`src/rtl/wb_copro_pkg.sv`:
```
`default_nettype none
// ----------------------------------------------------------------------------
// wb_copro_pkg : shared constants and types for the coprocessor bus slave
// Rev 1.0
// ----------------------------------------------------------------------------
package wb_copro_pkg;

  localparam logic [2:0] c_REG_OPA    = 3'd0;
  localparam logic [2:0] c_REG_OPB    = 3'd1;
  localparam logic [2:0] c_REG_CMD    = 3'd2;
  localparam logic [2:0] c_REG_STATUS = 3'd3;
  localparam logic [2:0] c_REG_RESULT = 3'd4;
  localparam logic [2:0] c_REG_CTRL   = 3'd5;

  localparam int unsigned c_ST_BUSY    = 0;
  localparam int unsigned c_ST_DONE    = 1;
  localparam int unsigned c_ST_TIMEOUT = 2;
  localparam int unsigned c_ST_FLAGS   = 3;

  localparam int unsigned c_FLAG_NX = 0;
  localparam int unsigned c_FLAG_UF = 1;
  localparam int unsigned c_FLAG_OF = 2;
  localparam int unsigned c_FLAG_DZ = 3;
  localparam int unsigned c_FLAG_NV = 4;

  localparam logic [31:0] c_QNAN     = 32'h7FC0_0000;
  localparam logic [2:0]  c_CTI_INCR = 3'b010;

  typedef enum logic [1:0] {IDLE, LAUNCH, WAIT, DONE} state_e;
  typedef enum logic [1:0] {RSP_NONE, RSP_ACK, RSP_ERR, RSP_RTY} rsp_e;

  function automatic logic [31:0] byte_merge(input logic [31:0] old_v,
                                             input logic [31:0] new_v,
                                             input logic [3:0]  sel);
    logic [31:0] r;
    r = old_v;
    for (int i = 0; i < 4; i++) begin
      if (sel[i]) r[8*i +: 8] = new_v[8*i +: 8];
    end
    return r;
  endfunction

endpackage
`default_nettype wire

```
`src/rtl/wb_copro_wdog.sv`:
```
`default_nettype none
// ----------------------------------------------------------------------------
// wb_copro_wdog : loadable up-counter raising expire_o on its last count
// Rev 1.0
// ----------------------------------------------------------------------------
module wb_copro_wdog #(
  parameter int unsigned TIMEOUT_CYC = 64
) (
  input  logic clk_i,
  input  logic rst_i,
  input  logic load_i,
  input  logic en_i,
  output logic expire_o
);

  localparam int unsigned CNT_W = (TIMEOUT_CYC > 2) ? $clog2(TIMEOUT_CYC) : 1;
  localparam logic [CNT_W-1:0] c_LAST = CNT_W'(TIMEOUT_CYC - 1);

  logic [CNT_W-1:0] cnt_q;

  assign expire_o = en_i && (cnt_q == c_LAST);

  // Holds at the last count so a stalled enable can never wrap around.
  always_ff @(posedge clk_i) begin
    if (!rst_i || load_i) begin
      cnt_q <= '0;
    end else if (en_i && !expire_o) begin
      cnt_q <= cnt_q + CNT_W'(1);
    end
  end

endmodule
`default_nettype wire

```
`src/rtl/wb_copro_slave.sv`:
```
`default_nettype none
// ----------------------------------------------------------------------------
// wb_copro_slave : Wishbone register front-end launching and tracking the FPU
// Rev 1.0
// ----------------------------------------------------------------------------
module wb_copro_slave
  import wb_copro_pkg::*;
#(
  parameter int unsigned TIMEOUT_CYC = 64,
  parameter int unsigned OP_W        = 4,
  parameter int unsigned FLAG_W      = 5
) (
  input  logic              clk_i,
  input  logic              rst_i,
  input  logic [31:0]       wb_dat_i,
  input  logic [31:0]       wb_adr_i,
  input  logic [3:0]        wb_sel_i,
  input  logic              wb_we_i,
  input  logic              wb_cyc_i,
  input  logic              wb_stb_i,
  input  logic [2:0]        wb_cti_i,
  input  logic [1:0]        wb_bte_i,
  output logic [31:0]       wb_dat_o,
  output logic              wb_ack_o,
  output logic              wb_err_o,
  output logic              wb_rty_o,
  output logic              cp_start_o,
  output logic [OP_W-1:0]   cp_op_o,
  output logic [31:0]       cp_a_o,
  output logic [31:0]       cp_b_o,
  input  logic              cp_done_i,
  input  logic [31:0]       cp_res_i,
  input  logic [FLAG_W-1:0] cp_flags_i,
  output logic              cp_abort_o,
  output logic              irq_o
);

  state_e            state_q, state_d;
  logic [31:0]       opa_q, opb_q, res_q, a_q, b_q, dat_q;
  logic [OP_W-1:0]   op_q;
  logic [FLAG_W-1:0] flags_q;
  logic              done_q, tmo_q, irq_en_q;
  logic              ack_q, err_q, rty_q, rd_res_q;

  logic              w_busy, w_accept, w_launch, w_expire;
  logic [2:0]        w_idx;
  rsp_e              w_rsp;
  logic [31:0]       w_rdata, w_status;
  logic              w_unused;

  assign w_unused = ^{wb_bte_i, wb_adr_i[31:5], wb_adr_i[1:0]};

  assign w_busy   = (state_q == LAUNCH) || (state_q == WAIT);
  assign w_idx    = wb_adr_i[4:2];
  // Incrementing bursts bypass the one-idle-cycle spacing between responses.
  assign w_accept = wb_cyc_i && wb_stb_i &&
                    (!(ack_q || err_q || rty_q) || (wb_cti_i == c_CTI_INCR));

  always_comb begin
    w_rsp    = RSP_ACK;
    w_launch = 1'b0;
    w_rdata  = '0;
    w_status = '0;
    w_status[c_ST_BUSY]              = w_busy;
    w_status[c_ST_DONE]              = done_q;
    w_status[c_ST_TIMEOUT]           = tmo_q;
    w_status[c_ST_FLAGS +: FLAG_W]   = flags_q;
    case (w_idx)
      c_REG_OPA:    w_rdata = opa_q;
      c_REG_OPB:    w_rdata = opb_q;
      c_REG_CMD: begin
        if (wb_we_i) begin
          if (w_busy) w_rsp = RSP_RTY;
          else        w_launch = wb_sel_i[0];
        end
      end
      c_REG_STATUS: begin
        if (wb_we_i) w_rsp = RSP_ERR;
        else         w_rdata = w_status;
      end
      c_REG_RESULT: begin
        if (wb_we_i)     w_rsp = RSP_ERR;
        else if (w_busy) w_rsp = RSP_RTY;
        else             w_rdata = res_q;
      end
      c_REG_CTRL:   w_rdata = {31'b0, irq_en_q};
      default:      w_rsp = RSP_ERR;
    endcase
    if (!w_accept) begin
      w_rsp    = RSP_NONE;
      w_launch = 1'b0;
    end
  end

  wb_copro_wdog #(
    .TIMEOUT_CYC (TIMEOUT_CYC)
  ) u_wdog (
    .clk_i    (clk_i),
    .rst_i    (rst_i),
    .load_i   (state_q == LAUNCH),
    .en_i     (state_q == WAIT),
    .expire_o (w_expire)
  );

  always_comb begin
    state_d    = state_q;
    cp_start_o = 1'b0;
    cp_abort_o = 1'b0;
    case (state_q)
      IDLE, DONE: if (w_launch) state_d = LAUNCH;
      LAUNCH: begin
        cp_start_o = 1'b1;
        state_d    = WAIT;
      end
      WAIT: begin
        if (cp_done_i) begin
          state_d = DONE;
        end else if (w_expire) begin
          cp_abort_o = 1'b1;
          state_d    = DONE;
        end
      end
      default: state_d = IDLE;
    endcase
  end

  always_ff @(posedge clk_i) begin
    if (!rst_i) begin
      state_q  <= IDLE;
      opa_q    <= '0;
      opb_q    <= '0;
      res_q    <= '0;
      a_q      <= '0;
      b_q      <= '0;
      dat_q    <= '0;
      op_q     <= '0;
      flags_q  <= '0;
      done_q   <= 1'b0;
      tmo_q    <= 1'b0;
      irq_en_q <= 1'b0;
      ack_q    <= 1'b0;
      err_q    <= 1'b0;
      rty_q    <= 1'b0;
      rd_res_q <= 1'b0;
    end else begin
      state_q  <= state_d;
      ack_q    <= (w_rsp == RSP_ACK);
      err_q    <= (w_rsp == RSP_ERR);
      rty_q    <= (w_rsp == RSP_RTY);
      dat_q    <= ((w_rsp == RSP_ACK) && !wb_we_i) ? w_rdata : '0;
      // done drops at the end of the RESULT ack cycle, even if cyc is withdrawn.
      rd_res_q <= (w_rsp == RSP_ACK) && !wb_we_i && (w_idx == c_REG_RESULT);
      if (rd_res_q) done_q <= 1'b0;

      if ((w_rsp == RSP_ACK) && wb_we_i) begin
        case (w_idx)
          c_REG_OPA:  opa_q <= byte_merge(opa_q, wb_dat_i, wb_sel_i);
          c_REG_OPB:  opb_q <= byte_merge(opb_q, wb_dat_i, wb_sel_i);
          c_REG_CTRL: if (wb_sel_i[0]) irq_en_q <= wb_dat_i[0];
          default: ;
        endcase
      end

      if (w_launch) begin
        op_q    <= wb_dat_i[OP_W-1:0];
        a_q     <= opa_q;
        b_q     <= opb_q;
        done_q  <= 1'b0;
        tmo_q   <= 1'b0;
        flags_q <= '0;
      end

      if (state_q == WAIT) begin
        if (cp_done_i) begin
          res_q   <= cp_res_i;
          flags_q <= cp_flags_i;
          done_q  <= 1'b1;
        end else if (w_expire) begin
          res_q              <= c_QNAN;
          tmo_q              <= 1'b1;
          flags_q            <= '0;
          flags_q[c_FLAG_NV] <= 1'b1;
          done_q             <= 1'b1;
        end
      end
    end
  end

  assign wb_ack_o = ack_q & wb_cyc_i;
  assign wb_err_o = err_q & wb_cyc_i;
  assign wb_rty_o = rty_q & wb_cyc_i;
  assign wb_dat_o = wb_ack_o ? dat_q : '0;
  assign cp_op_o  = op_q;
  assign cp_a_o   = a_q;
  assign cp_b_o   = b_q;
  assign irq_o    = done_q & irq_en_q;

endmodule
`default_nettype wire
```
`config.mk`:
```
export PLATFORM = ihp-sg13g2
export DESIGN_NAME = wb_copro_slave
export DESIGN_NICKNAME = d
export VERILOG_FILES = /design/src/rtl/wb_copro_pkg.sv /design/src/rtl/wb_copro_wdog.sv /design/src/rtl/wb_copro_slave.sv
export SDC_FILE = /design/constraint.sdc
export NUM_CORES = 1
export LEC_CHECK = 0
export ABC_AREA = 1
export BUFFER_PORTS_ARGS = -buffer_cell sg13g2_buf_2
export CORE_ASPECT_RATIO = 1.2
export CORE_MARGIN = 17
export CORE_UTILIZATION = 61
export CTS_BUF_LIST = sg13g2_buf_8
export CTS_CLUSTER_DIAMETER = 120
export DETAILED_ROUTE_END_ITERATION = 8
export PLACE_DENSITY = 0.95
export SETUP_SLACK_MARGIN = 0.5
export SYNTH_ARGS = -nofsm -noshare
export SYNTH_HDL_FRONTEND = slang
export SYNTH_SLANG_ARGS = --single-unit
```
`constraint.sdc`:
```
create_clock -name clk_i -period 1.76 [get_ports clk_i]
set_input_delay 0.264 -clock clk_i [delete_from_list [all_inputs] [get_ports clk_i]]
set_output_delay 0.264 -clock clk_i [all_outputs]
set_load 0.05 [all_outputs]
```
==> results of run 1 <==
-- how the worst max path moves through the flow --
stage | start | endpoint | slack [ps] | depth (start not counted)
2_1_floorplan | wb_adr_i[3] | irq_en_q | 510 | 9
3_3_place_gp | wb_cti_i[0] | dat_q[21] | 190 | 12
3_5_place_dp | wb_adr_i[2] | opa_q[1] | 70 | 12
4_1_cts | state_q[0] | opa_q[17] | 400 | 12
5_1_grt | state_q[0] | opb_q[3] | 180 | 13
6_report | wb_adr_i[2] | cp_b_o[27] | 220 | 12
-- state kept, by name, summed over array words and instances (netlist names) --
| register | flops |
|---|---|
| opa_q | 32 |
| flags_q | 5 |
| cp_a_o | 32 |
| res_q | 32 |
| rd_res_q | 1 |
| irq_en_q | 1 |
| cp_op_o | 4 |
| u_wdog.cnt_q | 6 |
| tmo_q | 1 |
| err_q | 1 |
| ack_q | 1 |
| dat_q | 32 |
| state_q | 2 |
| rty_q | 1 |
| cp_b_o | 32 |
| done_q | 1 |
| opb_q | 32 |
-- cells by family (layout without fill, tap and decap cells) --
| group | count (synthesis) | after routing | share of synthesized area (%) |
|---|---|---|---|
| AND/OR/NAND/NOR | 475 | 475 | 21.11 |
| buffers and inverters | 246 | 599 | 8.671 |
| AO/OA/AOI/OAI | 245 | 245 | 12.97 |
| flip-flops | 216 | 216 | 57.21 |
| other | 1 | 216 | 0.03924 |
-- metrics by stage --
step | hold WS [ps] | instances
2_1_floorplan | 273.8 | 1398
5_1_grt | 164.4 | 1751
3_3_place_gp | 286.4 | 1634
6_report | 188.5 | 1751
3_5_place_dp | 291.8 | 1634
4_1_cts | 165.6 | 1710
-- layout make-up --
type | instances | area [um2]
Sequential cell | 216 | 10590
Multi-Input combinational cell | 720 | 6882
Timing Repair Buffer | 403 | 5191
Fill cell | 785 | 3382
Tie cell | 216 | 1568
Inverter | 163 | 950.7
Clock buffer | 33 | 778.4
-- power groups by stage --
| stage | Sequential (mW) | Combinational, mW | Clock [mW] |
|---|---|---|---|
| global route | 6.96 | 1.46 | 2.78 |
| CTS | 6.94 | 0.984 | 2.56 |
| detailed placement | 7.01 | 0.839 | 0 |
| finish | 6.95 | 1.37 | 2.64 |
| global placement | 7.00 | 0.803 | 0 |
| floorplan | 7.01 | 0.523 | 0 |
-- Yosys cell counts --
| cell type | instances | area (um2) |
|---|---|---|
| nor2_1 | 75 | 544.3 |
| nand2_2 | 1 | 10.89 |
| a21o_1 | 1 | 12.70 |
| nor2_2 | 2 | 21.77 |
| inv_2 | 4 | 29.03 |
| o21ai_1 | 96 | 870.9 |
| buf_4 | 4 | 58.06 |
| nor3_2 | 5 | 81.65 |
| a221oi_1 | 24 | 348.4 |
| buf_1 | 50 | 362.9 |
| tiehi | 1 | 7.258 |
| nand4_1 | 9 | 97.98 |
| nand3_1 | 70 | 635.0 |
| inv_1 | 157 | 854.6 |
| buf_8 | 1 | 23.59 |
| a21oi_1 | 100 | 907.2 |
| nand2b_1 | 1 | 9.072 |
| nor2b_1 | 99 | 898.1 |
| buf_2 | 28 | 254.0 |
| a22oi_1 | 24 | 260.4 |
| dfrbpq_1 | 216 | 10580 |
| nand3b_1 | 1 | 12.70 |
| nor3_1 | 30 | 272.2 |
| nand2_1 | 182 | 1321 |
| inv_4 | 2 | 21.77 |
-- repair_timing --
item	4_1_cts	5_1_grt
pin swaps	15	25
hold endpoints to repair	0	0
endpoints found under the setup margin	163	224
setup buffers	43	41
resized for setup	132	271
-- cells in the final DEF (no fill, tap or decap), types with 73 or more instances in the layout --
| master | Yosys | layout |
|---|---|---|
| buf_8 | 1 | 97 |
| dfrbpq_1 | 216 | 213 |
| buf_1 | 50 | 111 |
| tiehi | 1 | 216 |
| buf_2 | 28 | 193 |
| nor2b_1 | 99 | 73 |
| nand2_1 | 182 | 118 |
| o21ai_1 | 96 | 96 |
| inv_1 | 157 | 152 |
| a21oi_1 | 100 | 94 |
-- worst reg2reg max path, stage delays in order (launching register included) --
cell	delay (ps)
dfrbpq_2	200
inv_4	30
nand2_2	40
inv_2	40
nor2_2	90
inv_4	50
o21ai_1	90
buf_4	210
inv_8	50
nor3_2	160
buf_2	150
nand3_1	170
nor2b_2	160
-- per-layer routing --
metal | GRT usage, % | part of all wire (%) | wire length [um] | vias up
Metal5 | 0 | 0.13 | 71 | -
Metal4 | 2.264 | 16 | 8996 | 19
Metal3 | 17.24 | 35 | 19850 | 964
Metal2 | 34.72 | 49 | 27620 | 5160
Metal1 | - | - | - | 4940
==> out/qor.yml, run 1 <==
status: "complete, no violations"
pwr-share-clk_pct: 24.1
required_ps: 1900
initial_utilization_pct: 63.05
dpl_cell_area_mm2: 0.02208
yosysSeqAreaShare_pct: 57.21
path_max_fanout: 6
power_mw: 10.97
core_mm2: 0.02934
grt_pass1_vias: 9517
tns_ps: 0
min-delay-start: "cp_flags_i[1]"
via_count: 11080
area_delta_synth_final_pct: 40.32
hp-class: "in -> reg"
p_sw_share_pct: 19.82
portBuffers: 190
grt_usage_pct: 13.08
cp_data_arrival_time_ps: 1680
crit_buf_inv: 6
finalCriticalPeriod_ps: 1543
reg2reg_slack_ps: 230
rr_endpoint: "opb_q[6]"
cp_slowest_cell: "nand3_1"
synth_warnings: 1
ir_drop_mv: 9.117
min_delay_path_depth: 3
root_buffer: "buf_8"
grt_pass1_wl_um: 66520
fin_ws_ps: 217.3
grt_max_degree: 9
p_leak_nw: 471.5
critPathMaxStageDelay_ps: 220
drive_gt1_share_pct: 28.10
cp-end-kind: "flop"
path_cells: "buf_2 > inv_2 > nand2_1 > nor2_1 > nand3_1 > nor3_2 > buf_2 > buf_8 > buf_16 > buf_1 > o21ai_1 > a21oi_1"
period_share_pct: 87.66
postRouteAntennaNets: 0
relSlewSlack_pct: 86.07
cts_htree_levels: 2
drt_iter0_markers: 1069
dp_slack_ps: 66.12
drv_fanout: 0
crit_path_start_kind: "primary input"
tightest_slew_ps: 349.2
drc_errors: 0
die_area_mm2: 0.04337
switchingPower_mw: 2.174
hpwl_um: 32480
power.internal_mw: 8.795
clk_latency_ps: 280
die_w_um: 193.0
r2r-start: "state_q[0]"
ys_seq_elements: 216
viasPerCell: 6.330
antenna_found_initial: 0
cts_buffer_depth: 3
syn_area_per_cell_um2: 15.64
grt_overflow: 0
maxCapViolCount: 0
ios: 222
antennaDiodeCount: 0
fmax_ghz: 0.6482
fin_util_pct: 88.47
setup_violations: 0
cts_tree: "built"
clock_skew_ps: 17.00
yosysUniqueCellTypes: 25
critPathTopFamily: "simple AND/OR/NAND/NOR gates"
syn_area_mm2: 0.01850
power_density_mw_per_mm2: 422.6
cpMostUsedCell: "buf_2"
fin_nets: 1868
tap_cells: 0
syn_inst: 1183
first_pass_iters: 5
post_drt_wl_per_cell_um: 32.29
clkTransAtPathRegs_ps: 40
slew_violations: 0
seq_power_share_pct: 63.4
cts_sinks: 216
place.gp.congestion: 0.5039
drt_wl_total_um: 56540
rsz0062_at_grt: "yes"
power_frac_comb_pct: 12.5
critPathKind: "in -> reg"
ctsHoldBuffers: 0
numCtsBuffers: 32
rows: 49
final-hold-violation-count: 0
fin_area_mm2: 0.02596
reg2reg_depth: 12
hold_end: "flags_q[1]"
die_h_um: 224.8
Power figures use the tool's default switching activity.
==> run 2, diff against run 1 <==
--- a/config.mk
+++ b/config.mk
@@ -8,7 +8,7 @@
 export ABC_AREA = 1
 export BUFFER_PORTS_ARGS = -buffer_cell sg13g2_buf_2
 export CORE_ASPECT_RATIO = 1.2
-export CORE_MARGIN = 17
+export CORE_MARGIN = 20
 export CORE_UTILIZATION = 61
 export CTS_BUF_LIST = sg13g2_buf_8
 export CTS_CLUSTER_DIAMETER = 120
==> run 2 against run 1 <==
The flow now finishes with violations (setup timing). Via count is 7.7% higher. Register-to-register slack worse by 230 ps. Global-route usage is 0.53 points higher. Non-clock buffer count is 30 higher. Clock power is 2% higher. Sequential cell count stayed put. Combinational power is 14% higher. Final cell count is 1.7% higher. Clock skew is 0.55 ps lower. Setup slack worse by 220 ps. Total power is 2.1% higher. Wire length is 11% higher. Critical path type is now reg -> reg. Critical endpoint is now dat_q[10]. Highest routed layer unchanged.
==> out/qor.yml, run 2 (synthesis gave the netlist of run 1 again) <==
status: "complete, but fails checks"  # was complete, no violations
violations: "setup timing"
stdcell_count: 1781  # was 1,751
power_frac_comb_pct: 13.9  # was 12.5%
finalCriticalPeriod_ps: 1760  # was 1543 ps
viasPerCell: 6.704  # was 6.330
clock_skew_ps: 16.45  # was 17.00 ps
relSlewSlack_pct: 83.18  # was 86.07%
wl_metal4_um: 12130  # was 8996 um
postRouteAntennaNets: 0  # unchanged
power_density_mw_per_mm2: 423.3  # was 422.6 mW/mm2
rows: 49  # unchanged
grt_pass1_wl_um: 71910  # was 66,520 um
grt_max_degree: 9  # unchanged
die_h_um: 230.8  # was 224.8 um
wl_metal3_um: 20980  # was 19,850 um
critPathKind: "reg -> reg"  # was in -> reg
via_count: 11940  # was 11,080
ctsHoldBuffers: 0  # unchanged
hp-class: "in -> reg"  # unchanged
cts_tree: "built"  # unchanged
reg2reg_depth: 13  # was 12
cp_slowest_cell: "dfrbpq_2"  # was nand3_1
dp.cells: 1637  # was 1,634
critPathTopFamily: "simple AND/OR/NAND/NOR gates"  # unchanged
initial_utilization_pct: 63.05  # unchanged
clkTransAtPathRegs_ps: 40  # about the same
critPathMaxStageDelay_ps: 200  # was 220 ps
cts_sinks: 216  # unchanged
rsz0062_at_grt: "yes"  # unchanged
seq_power_share_pct: 62.2  # was 63.4%
slew_violations: 0  # unchanged
fin_ws_ps: -0.06195  # was 217.3 ps
drc_errors: 0  # unchanged
hpwl_um: 33260  # was 32,480 um
path_cells: "nor2_1 > nand2b_1 > nand2_2 > nand2_2 > inv_1 > nand3_1 > nor2_2 > buf_1 > nand3_1 > buf_4 > buf_1 > buf_8 > nor2_1"  # was buf_2 > inv_2 > nand2_1 > nor2_1 > nand3_1 > nor3_2 > buf_2 > buf_8 > buf_16 > buf_1 > o21ai_1 > a21oi_1
root_buffer: "buf_8"  # unchanged
tightest_slew_ps: 421.7  # was 349.2 ps
tns_ps: -0.06195  # was 0 ps
rr_endpoint: "dat_q[10]"  # was opb_q[6]
die_area_mm2: 0.04591  # was 0.04337 mm2
grt_overflow: 0  # unchanged
tap_cells: 0  # unchanged
final_common_cell: "tiehi"  # unchanged
ios: 222  # unchanged
area_delta_synth_final_pct: 42.96  # was 40.32%
fmax_ghz: 0.5682  # was 0.6482 GHz
switchingPower_mw: 2.304  # was 2.174 mW
power.internal_mw: 8.891  # was 8.795 mW
cp_data_arrival_time_ps: 1890  # was 1680 ps
maxCapViolCount: 0  # unchanged
pwr-share-clk_pct: 23.9  # was 24.1%
period_share_pct: 100.0  # was 87.66%
fillerInstances: 704  # was 785
hold_end: "flags_q[1]"  # unchanged
cp-end-kind: "flop"  # unchanged
grt_pass1_vias: 9781  # was 9,517
cts_htree_levels: 2  # unchanged
antenna_found_initial: 0  # unchanged
setup_violations: 1  # was 0
fin_util_pct: 90.14  # was 88.47%
clk_latency_ps: 270  # was 280 ps
reg2reg_slack_ps: -0.06  # was 230 ps
min_delay_path_depth: 3  # unchanged
final_cell_mix: "tiehi (216), dfrbpq_1 (213), buf_2 (189)"  # was tiehi (216), dfrbpq_1 (213), buf_2 (193)
crit_path_start_kind: "flop"  # was primary input
cts_buffer_depth: 3  # unchanged
grt_usage_pct: 13.61  # was 13.08%
die_w_um: 199.0  # was 193.0 um
cp.depth: 13  # was 12
drv_fanout: 0  # unchanged
p_leak_nw: 465.9  # was 471.5 nW
path_max_fanout: 4  # was 6
r2r-start: "ack_q"  # was state_q[0]
final-hold-violation-count: 0  # unchanged
portBuffers: 190  # unchanged
p_sw_share_pct: 20.58  # was 19.82%
drt_wl_total_um: 62760  # was 56,540 um
fin_nets: 1898  # was 1,868
first_pass_iters: 5  # unchanged
dp_slack_ps: 101.0  # was 66.12 ps
required_ps: 1890  # was 1900 ps
antennaDiodeCount: 0  # unchanged
post_drt_wl_per_cell_um: 35.24  # was 32.29 um
ir_drop_mv: 8.886  # was 9.117 mV
hold_ws_ps: 184.1  # was 188.5 ps
numCtsBuffers: 32  # unchanged
crit_buf_inv: 5  # was 6
drt_iter0_markers: 1538  # was 1,069
wl_metal2_um: 29540  # was 27,620 um
min-delay-start: "cp_flags_i[1]"  # unchanged
core_mm2: 0.02934  # unchanged
drive_gt1_share_pct: 26.56  # was 28.10%
place.gp.congestion: 0.5215  # was 0.5039
==> run 2: cell count changes in the layout (fill, tap and decap cells not counted), moves of 6 or more <==
cell	previous run	this run
a21oi_1	94	88
a21oi_2	6	12
buf_1	111	128
buf_16	20	27
nand2_1	118	139
nand2_2	65	44
nor2_1	37	50
nor2_2	40	27
==> run 2: worst max path at each step <==
stage | to | slack (ps) | start
floorplan | irq_en_q | 510 | wb_adr_i[3]
global placement | dat_q[18] | 140 | wb_cti_i[0]
detailed placement | dat_q[16] | 100 | wb_cti_i[0]
CTS | rd_res_q | 390 | state_q[0]
global route | dat_q[10] | 2 | ack_q
finish | dat_q[10] | -0.06 | ack_q
==> run 2: per-layer routing <==
metal / share of wire, % / global-route usage [%] / up-vias
Metal2: 47 / 36.40 / 5569
Metal3: 33 / 17.26 / 1348
Metal5: 0.18 / 0 / -
Metal4: 19 / 3.150 / 43
Metal1: - / - / 4980
==> run 2: what timing repair did <==
action / CTS / global route
gates cloned: 0 / 0
setup endpoints to repair: 214 / 228
resized for setup: 178 / 215
hold endpoints to repair: 0 / 0
pin swaps: 19 / 46
setup buffers: 62 / 49
==> run 2: layout make-up <==
type                       count  area (um2)  share of cell area, %
tie                          216        1568                  5.928
clock buffer                  33       778.4                  2.943
sequential                   216       10590                  40.03
multi-input combinational    720        6784                  25.65
inverter                     163       941.7                  3.561
timing repair buffer         433        5786                  21.88
==> run 2: per-stage QoR <==
stage | power (mW) | area (um2)
2_1_floorplan | 7.537 | 20060
3_3_place_gp | 7.813 | 22110
3_5_place_dp | 7.854 | 22110
4_1_cts | 10.57 | 24270
5_1_grt | 11.40 | 26440
6_report | 11.20 | 26440
==> run 2: power groups by stage <==
stage | combinational (mW) | sequential, mW | clock, mW
2_1_floorplan | 0.523 | 7.01 | 0
3_3_place_gp | 0.809 | 7.00 | 0
3_5_place_dp | 0.845 | 7.01 | 0
4_1_cts | 1.07 | 6.94 | 2.55
5_1_grt | 1.64 | 6.96 | 2.81
6_report | 1.56 | 6.96 | 2.68
==> run 2: worst reg2reg max path: stages, from the launching register on <==
cell	delay (ps)
dfrbpq_2	200
nor2_1	80
nand2b_1	90
nand2_2	60
nand2_2	100
inv_1	120
nand3_1	190
nor2_2	130
buf_1	110
nand3_1	130
buf_4	150
buf_1	90
buf_8	80
nor2_1	80
==> run 3, diff against run 2 <==
--- a/config.mk
+++ b/config.mk
@@ -9,11 +9,12 @@
 export BUFFER_PORTS_ARGS = -buffer_cell sg13g2_buf_2
 export CORE_ASPECT_RATIO = 1.2
 export CORE_MARGIN = 20
-export CORE_UTILIZATION = 61
+export CORE_UTILIZATION = 51
 export CTS_BUF_LIST = sg13g2_buf_8
 export CTS_CLUSTER_DIAMETER = 120
 export DETAILED_ROUTE_END_ITERATION = 8
-export PLACE_DENSITY = 0.95
+export PLACE_DENSITY = 0.88
+export REMOVE_ABC_BUFFERS = 1
 export SETUP_SLACK_MARGIN = 0.5
 export SYNTH_ARGS = -nofsm -noshare
 export SYNTH_HDL_FRONTEND = slang
==> constraint.sdc (replaced) <==
create_clock -name clk_i -period 1.4 [get_ports clk_i]
set_input_delay 0.21 -clock clk_i [delete_from_list [all_inputs] [get_ports clk_i]]
set_output_delay 0.21 -clock clk_i [all_outputs]
set_load 0.05 [all_outputs]
==> run 3 against run 2 <==
The flow still finishes with violations (setup timing). Largest cell class unchanged. Highest routed layer unchanged. Hold slack lost 53 ps. Setup slack lost 20 ps. Die area grew 16%. First-iteration DRC count shrank 40%. Final area grew 3.4%. Clock power grew 23%. Global-route usage shrank 2.0 points. Fmax grew 24%. Largest power group unchanged. Non-clock buffer count shrank 10. Wire length shrank 16%.
==> out/qor.yml, run 3 (synthesis gave the netlist of run 1 again) <==
clkTransAtPathRegs_ps: 40  # about the same
critPathKind: "reg -> reg"  # unchanged
cp_data_arrival_time_ps: 1560  # was 1890 ps
cts_tree: "built"  # unchanged
area_delta_synth_final_pct: 47.79  # was 42.96%
core_mm2: 0.03537  # was 0.02934 mm2
reg2reg_depth: 13  # unchanged
wl_metal4_um: 5977  # was 12,130 um
rr_endpoint: "opa_q[0]"  # was dat_q[10]
p_leak_nw: 784.2  # was 465.9 nW
required_ps: 1540  # was 1890 ps
ir_drop_mv: 19.92  # was 8.886 mV
drv_fanout: 0  # unchanged
p_sw_share_pct: 19.44  # was 20.58%
drt_iter0_markers: 919  # was 1,538
tap_cells: 0  # unchanged
die_area_mm2: 0.05317  # was 0.04591 mm2
power_density_mw_per_mm2: 507.1  # was 423.3 mW/mm2
place.gp.congestion: 0.5073  # was 0.5215
post_drt_wl_per_cell_um: 29.95  # was 35.24 um
grt_usage_pct: 11.61  # was 13.61%
fin_util_pct: 77.29  # was 90.14%
power.internal_mw: 11.17  # was 8.891 mW
seq_power_share_pct: 63.0  # was 62.2%
numCtsBuffers: 32  # unchanged
maxCapViolCount: 0  # unchanged
power_frac_comb_pct: 13.2  # was 13.9%
final-hold-violation-count: 0  # unchanged
min-delay-start: "cp_flags_i[3]"  # was cp_flags_i[1]
status: "complete, but fails checks"  # unchanged
cts_sinks: 216  # unchanged
ios: 222  # unchanged
slew_violations: 0  # unchanged
fmax_ghz: 0.7043  # was 0.5682 GHz
hold_end: "flags_q[3]"  # was flags_q[1]
viasPerCell: 5.964  # was 6.704
grt_pass1_vias: 9619  # was 9,781
grt_pass1_wl_um: 70400  # was 71,910 um
hpwl_um: 32520  # was 33,260 um
cp-end-kind: "flop"  # unchanged
antennaDiodeCount: 0  # unchanged
ctsHoldBuffers: 0  # unchanged
min_delay_path_depth: 3  # unchanged
portBuffers: 190  # unchanged
final_cell_mix: "tiehi (216), dfrbpq_1 (209), buf_2 (191)"  # was tiehi (216), dfrbpq_1 (213), buf_2 (189)
first_pass_iters: 5  # unchanged
tightest_slew_ps: 281.0  # was 421.7 ps
antenna_found_initial: 0  # unchanged
cts_htree_levels: 2  # unchanged
wl_metal2_um: 28530  # was 29,540 um
drt_wl_total_um: 53030  # was 62,760 um
reg2reg_slack_ps: -20  # was -0.06 ps
period_share_pct: 101.4  # was 100.0%
dpl_cell_area_mm2: 0.02274  # was 0.02211 mm2
hp-class: "in -> reg"  # unchanged
clk_latency_ps: 270  # about the same
drc_errors: 0  # unchanged
fin_nets: 1888  # was 1,898
grt_max_degree: 9  # unchanged
setup_violations: 6  # was 1
postRouteAntennaNets: 0  # unchanged
rows: 54  # was 49
r2r-start: "state_q[0]"  # was ack_q
fin_ws_ps: -19.91  # was -0.06195 ps
crit_path_start_kind: "flop"  # unchanged
fillerInstances: 1285  # was 704
path_max_fanout: 8  # was 4
grt_overflow: 0  # unchanged
rsz0062_at_grt: "yes"  # unchanged
die_w_um: 213.9  # was 199.0 um
final_common_cell: "tiehi"  # unchanged
fin_area_mm2: 0.02734  # was 0.02644 mm2
via_count: 10560  # was 11,940
relSlewSlack_pct: 88.79  # was 83.18%
pwr-share-clk_pct: 23.7  # was 23.9%
finalCriticalPeriod_ps: 1420  # was 1760 ps
cts_buffer_depth: 3  # unchanged
root_buffer: "buf_8"  # unchanged
die_h_um: 248.6  # was 230.8 um
drive_gt1_share_pct: 30.89  # was 26.56%
initial_utilization_pct: 52.30  # was 63.05%
wl_metal3_um: 18490  # was 20,980 um
violations: "setup timing"  # unchanged
clock_skew_ps: 11.32  # was 16.45 ps
switchingPower_mw: 2.695  # was 2.304 mW
-- run 3: changes by cell type in the layout (fill, tap and decap cells not counted), moves of 13 or more --
cell     delta
nor2_2     +15
buf_16     +13
nor2_1     -15
buf_8      +23
nor2b_2    +18
buf_1      -44
nor2b_1    -18
-- run 3: worst max-delay path: stages, from the launching register on --
cell and delay, ps:
dfrbpq_2 210, inv_4 30, nand2_2 50, inv_2 50
nor2_2 80, inv_4 40, o21ai_1 70, buf_1 130
buf_2 110, nand4_1 140, buf_4 150, nand2_1 60
nand2_1 90, nor2b_1 80
-- run 3: timing repair --
action,in CTS,in global routing
setup buffers,48,29
cloned,0,0
pin swaps,23,28
setup endpoints to repair,250,255
gates resized for setup,256,185
-- run 3: how the worst max path moves through the flow --
| stage | cells past startpoint | slack (ps) | endpoint | start |
|---|---|---|---|---|
| after floorplan | 7 | -2030 | done_q | state_q[1] |
| after global placement | 12 | -50 | dat_q[6] | wb_cti_i[0] |
| after global routing | 13 | -150 | opa_q[7] | state_q[0] |
| after CTS | 13 | 120 | opa_q[13] | state_q[0] |
| after detailed placement | 12 | -70 | opa_q[23] | wb_adr_i[2] |
| final | 13 | -20 | opa_q[0] | state_q[0] |
-- run 3: per-stage QoR --
step / std cells / setup WS [ps] / hold WS (ps) / total power, mW / TNS [ps]
2_1_floorplan: 1315 / -2028 / 272.5 / 9.386 / -187780
3_3_place_gp: 1661 / -46.27 / 283.6 / 9.896 / -672.3
3_5_place_dp: 1661 / -67.89 / 289.3 / 9.941 / -2153
4_1_cts: 1742 / 115.6 / 112.7 / 13.36 / 0
5_1_grt: 1771 / -154.9 / 111.4 / 14.21 / -6030
6_report: 1771 / -19.91 / 131.0 / 13.86 / -65.13
-- run 3: area by class of cell --
cell class | count | area, um2 | area share (%)
Timing Repair Buffer | 423 | 6559 | 23.99
Sequential cell | 216 | 10590 | 38.75
Tie cell | 216 | 1568 | 5.734
Inverter | 163 | 947.1 | 3.465
Multi-Input combinational cell | 720 | 6891 | 25.21
Clock buffer | 33 | 778.4 | 2.847
-- run 3: power by group through the flow --
stage / sequential [mW] / clock [mW] / combinational [mW]
global route: 8.74 / 3.49 / 1.97
detailed placement: 8.81 / 0 / 1.14
CTS: 8.72 / 3.22 / 1.42
global placement: 8.80 / 0 / 1.10
floorplan: 8.82 / 0 / 0.570
finish: 8.74 / 3.29 / 1.83
-- run 3: layer usage --
metal / GRT usage, % / part of all wire, %
Metal2: 32.32 / 54
Metal3: 15.06 / 35
Metal4: 1.063 / 11
Metal5: 0 / 0.074
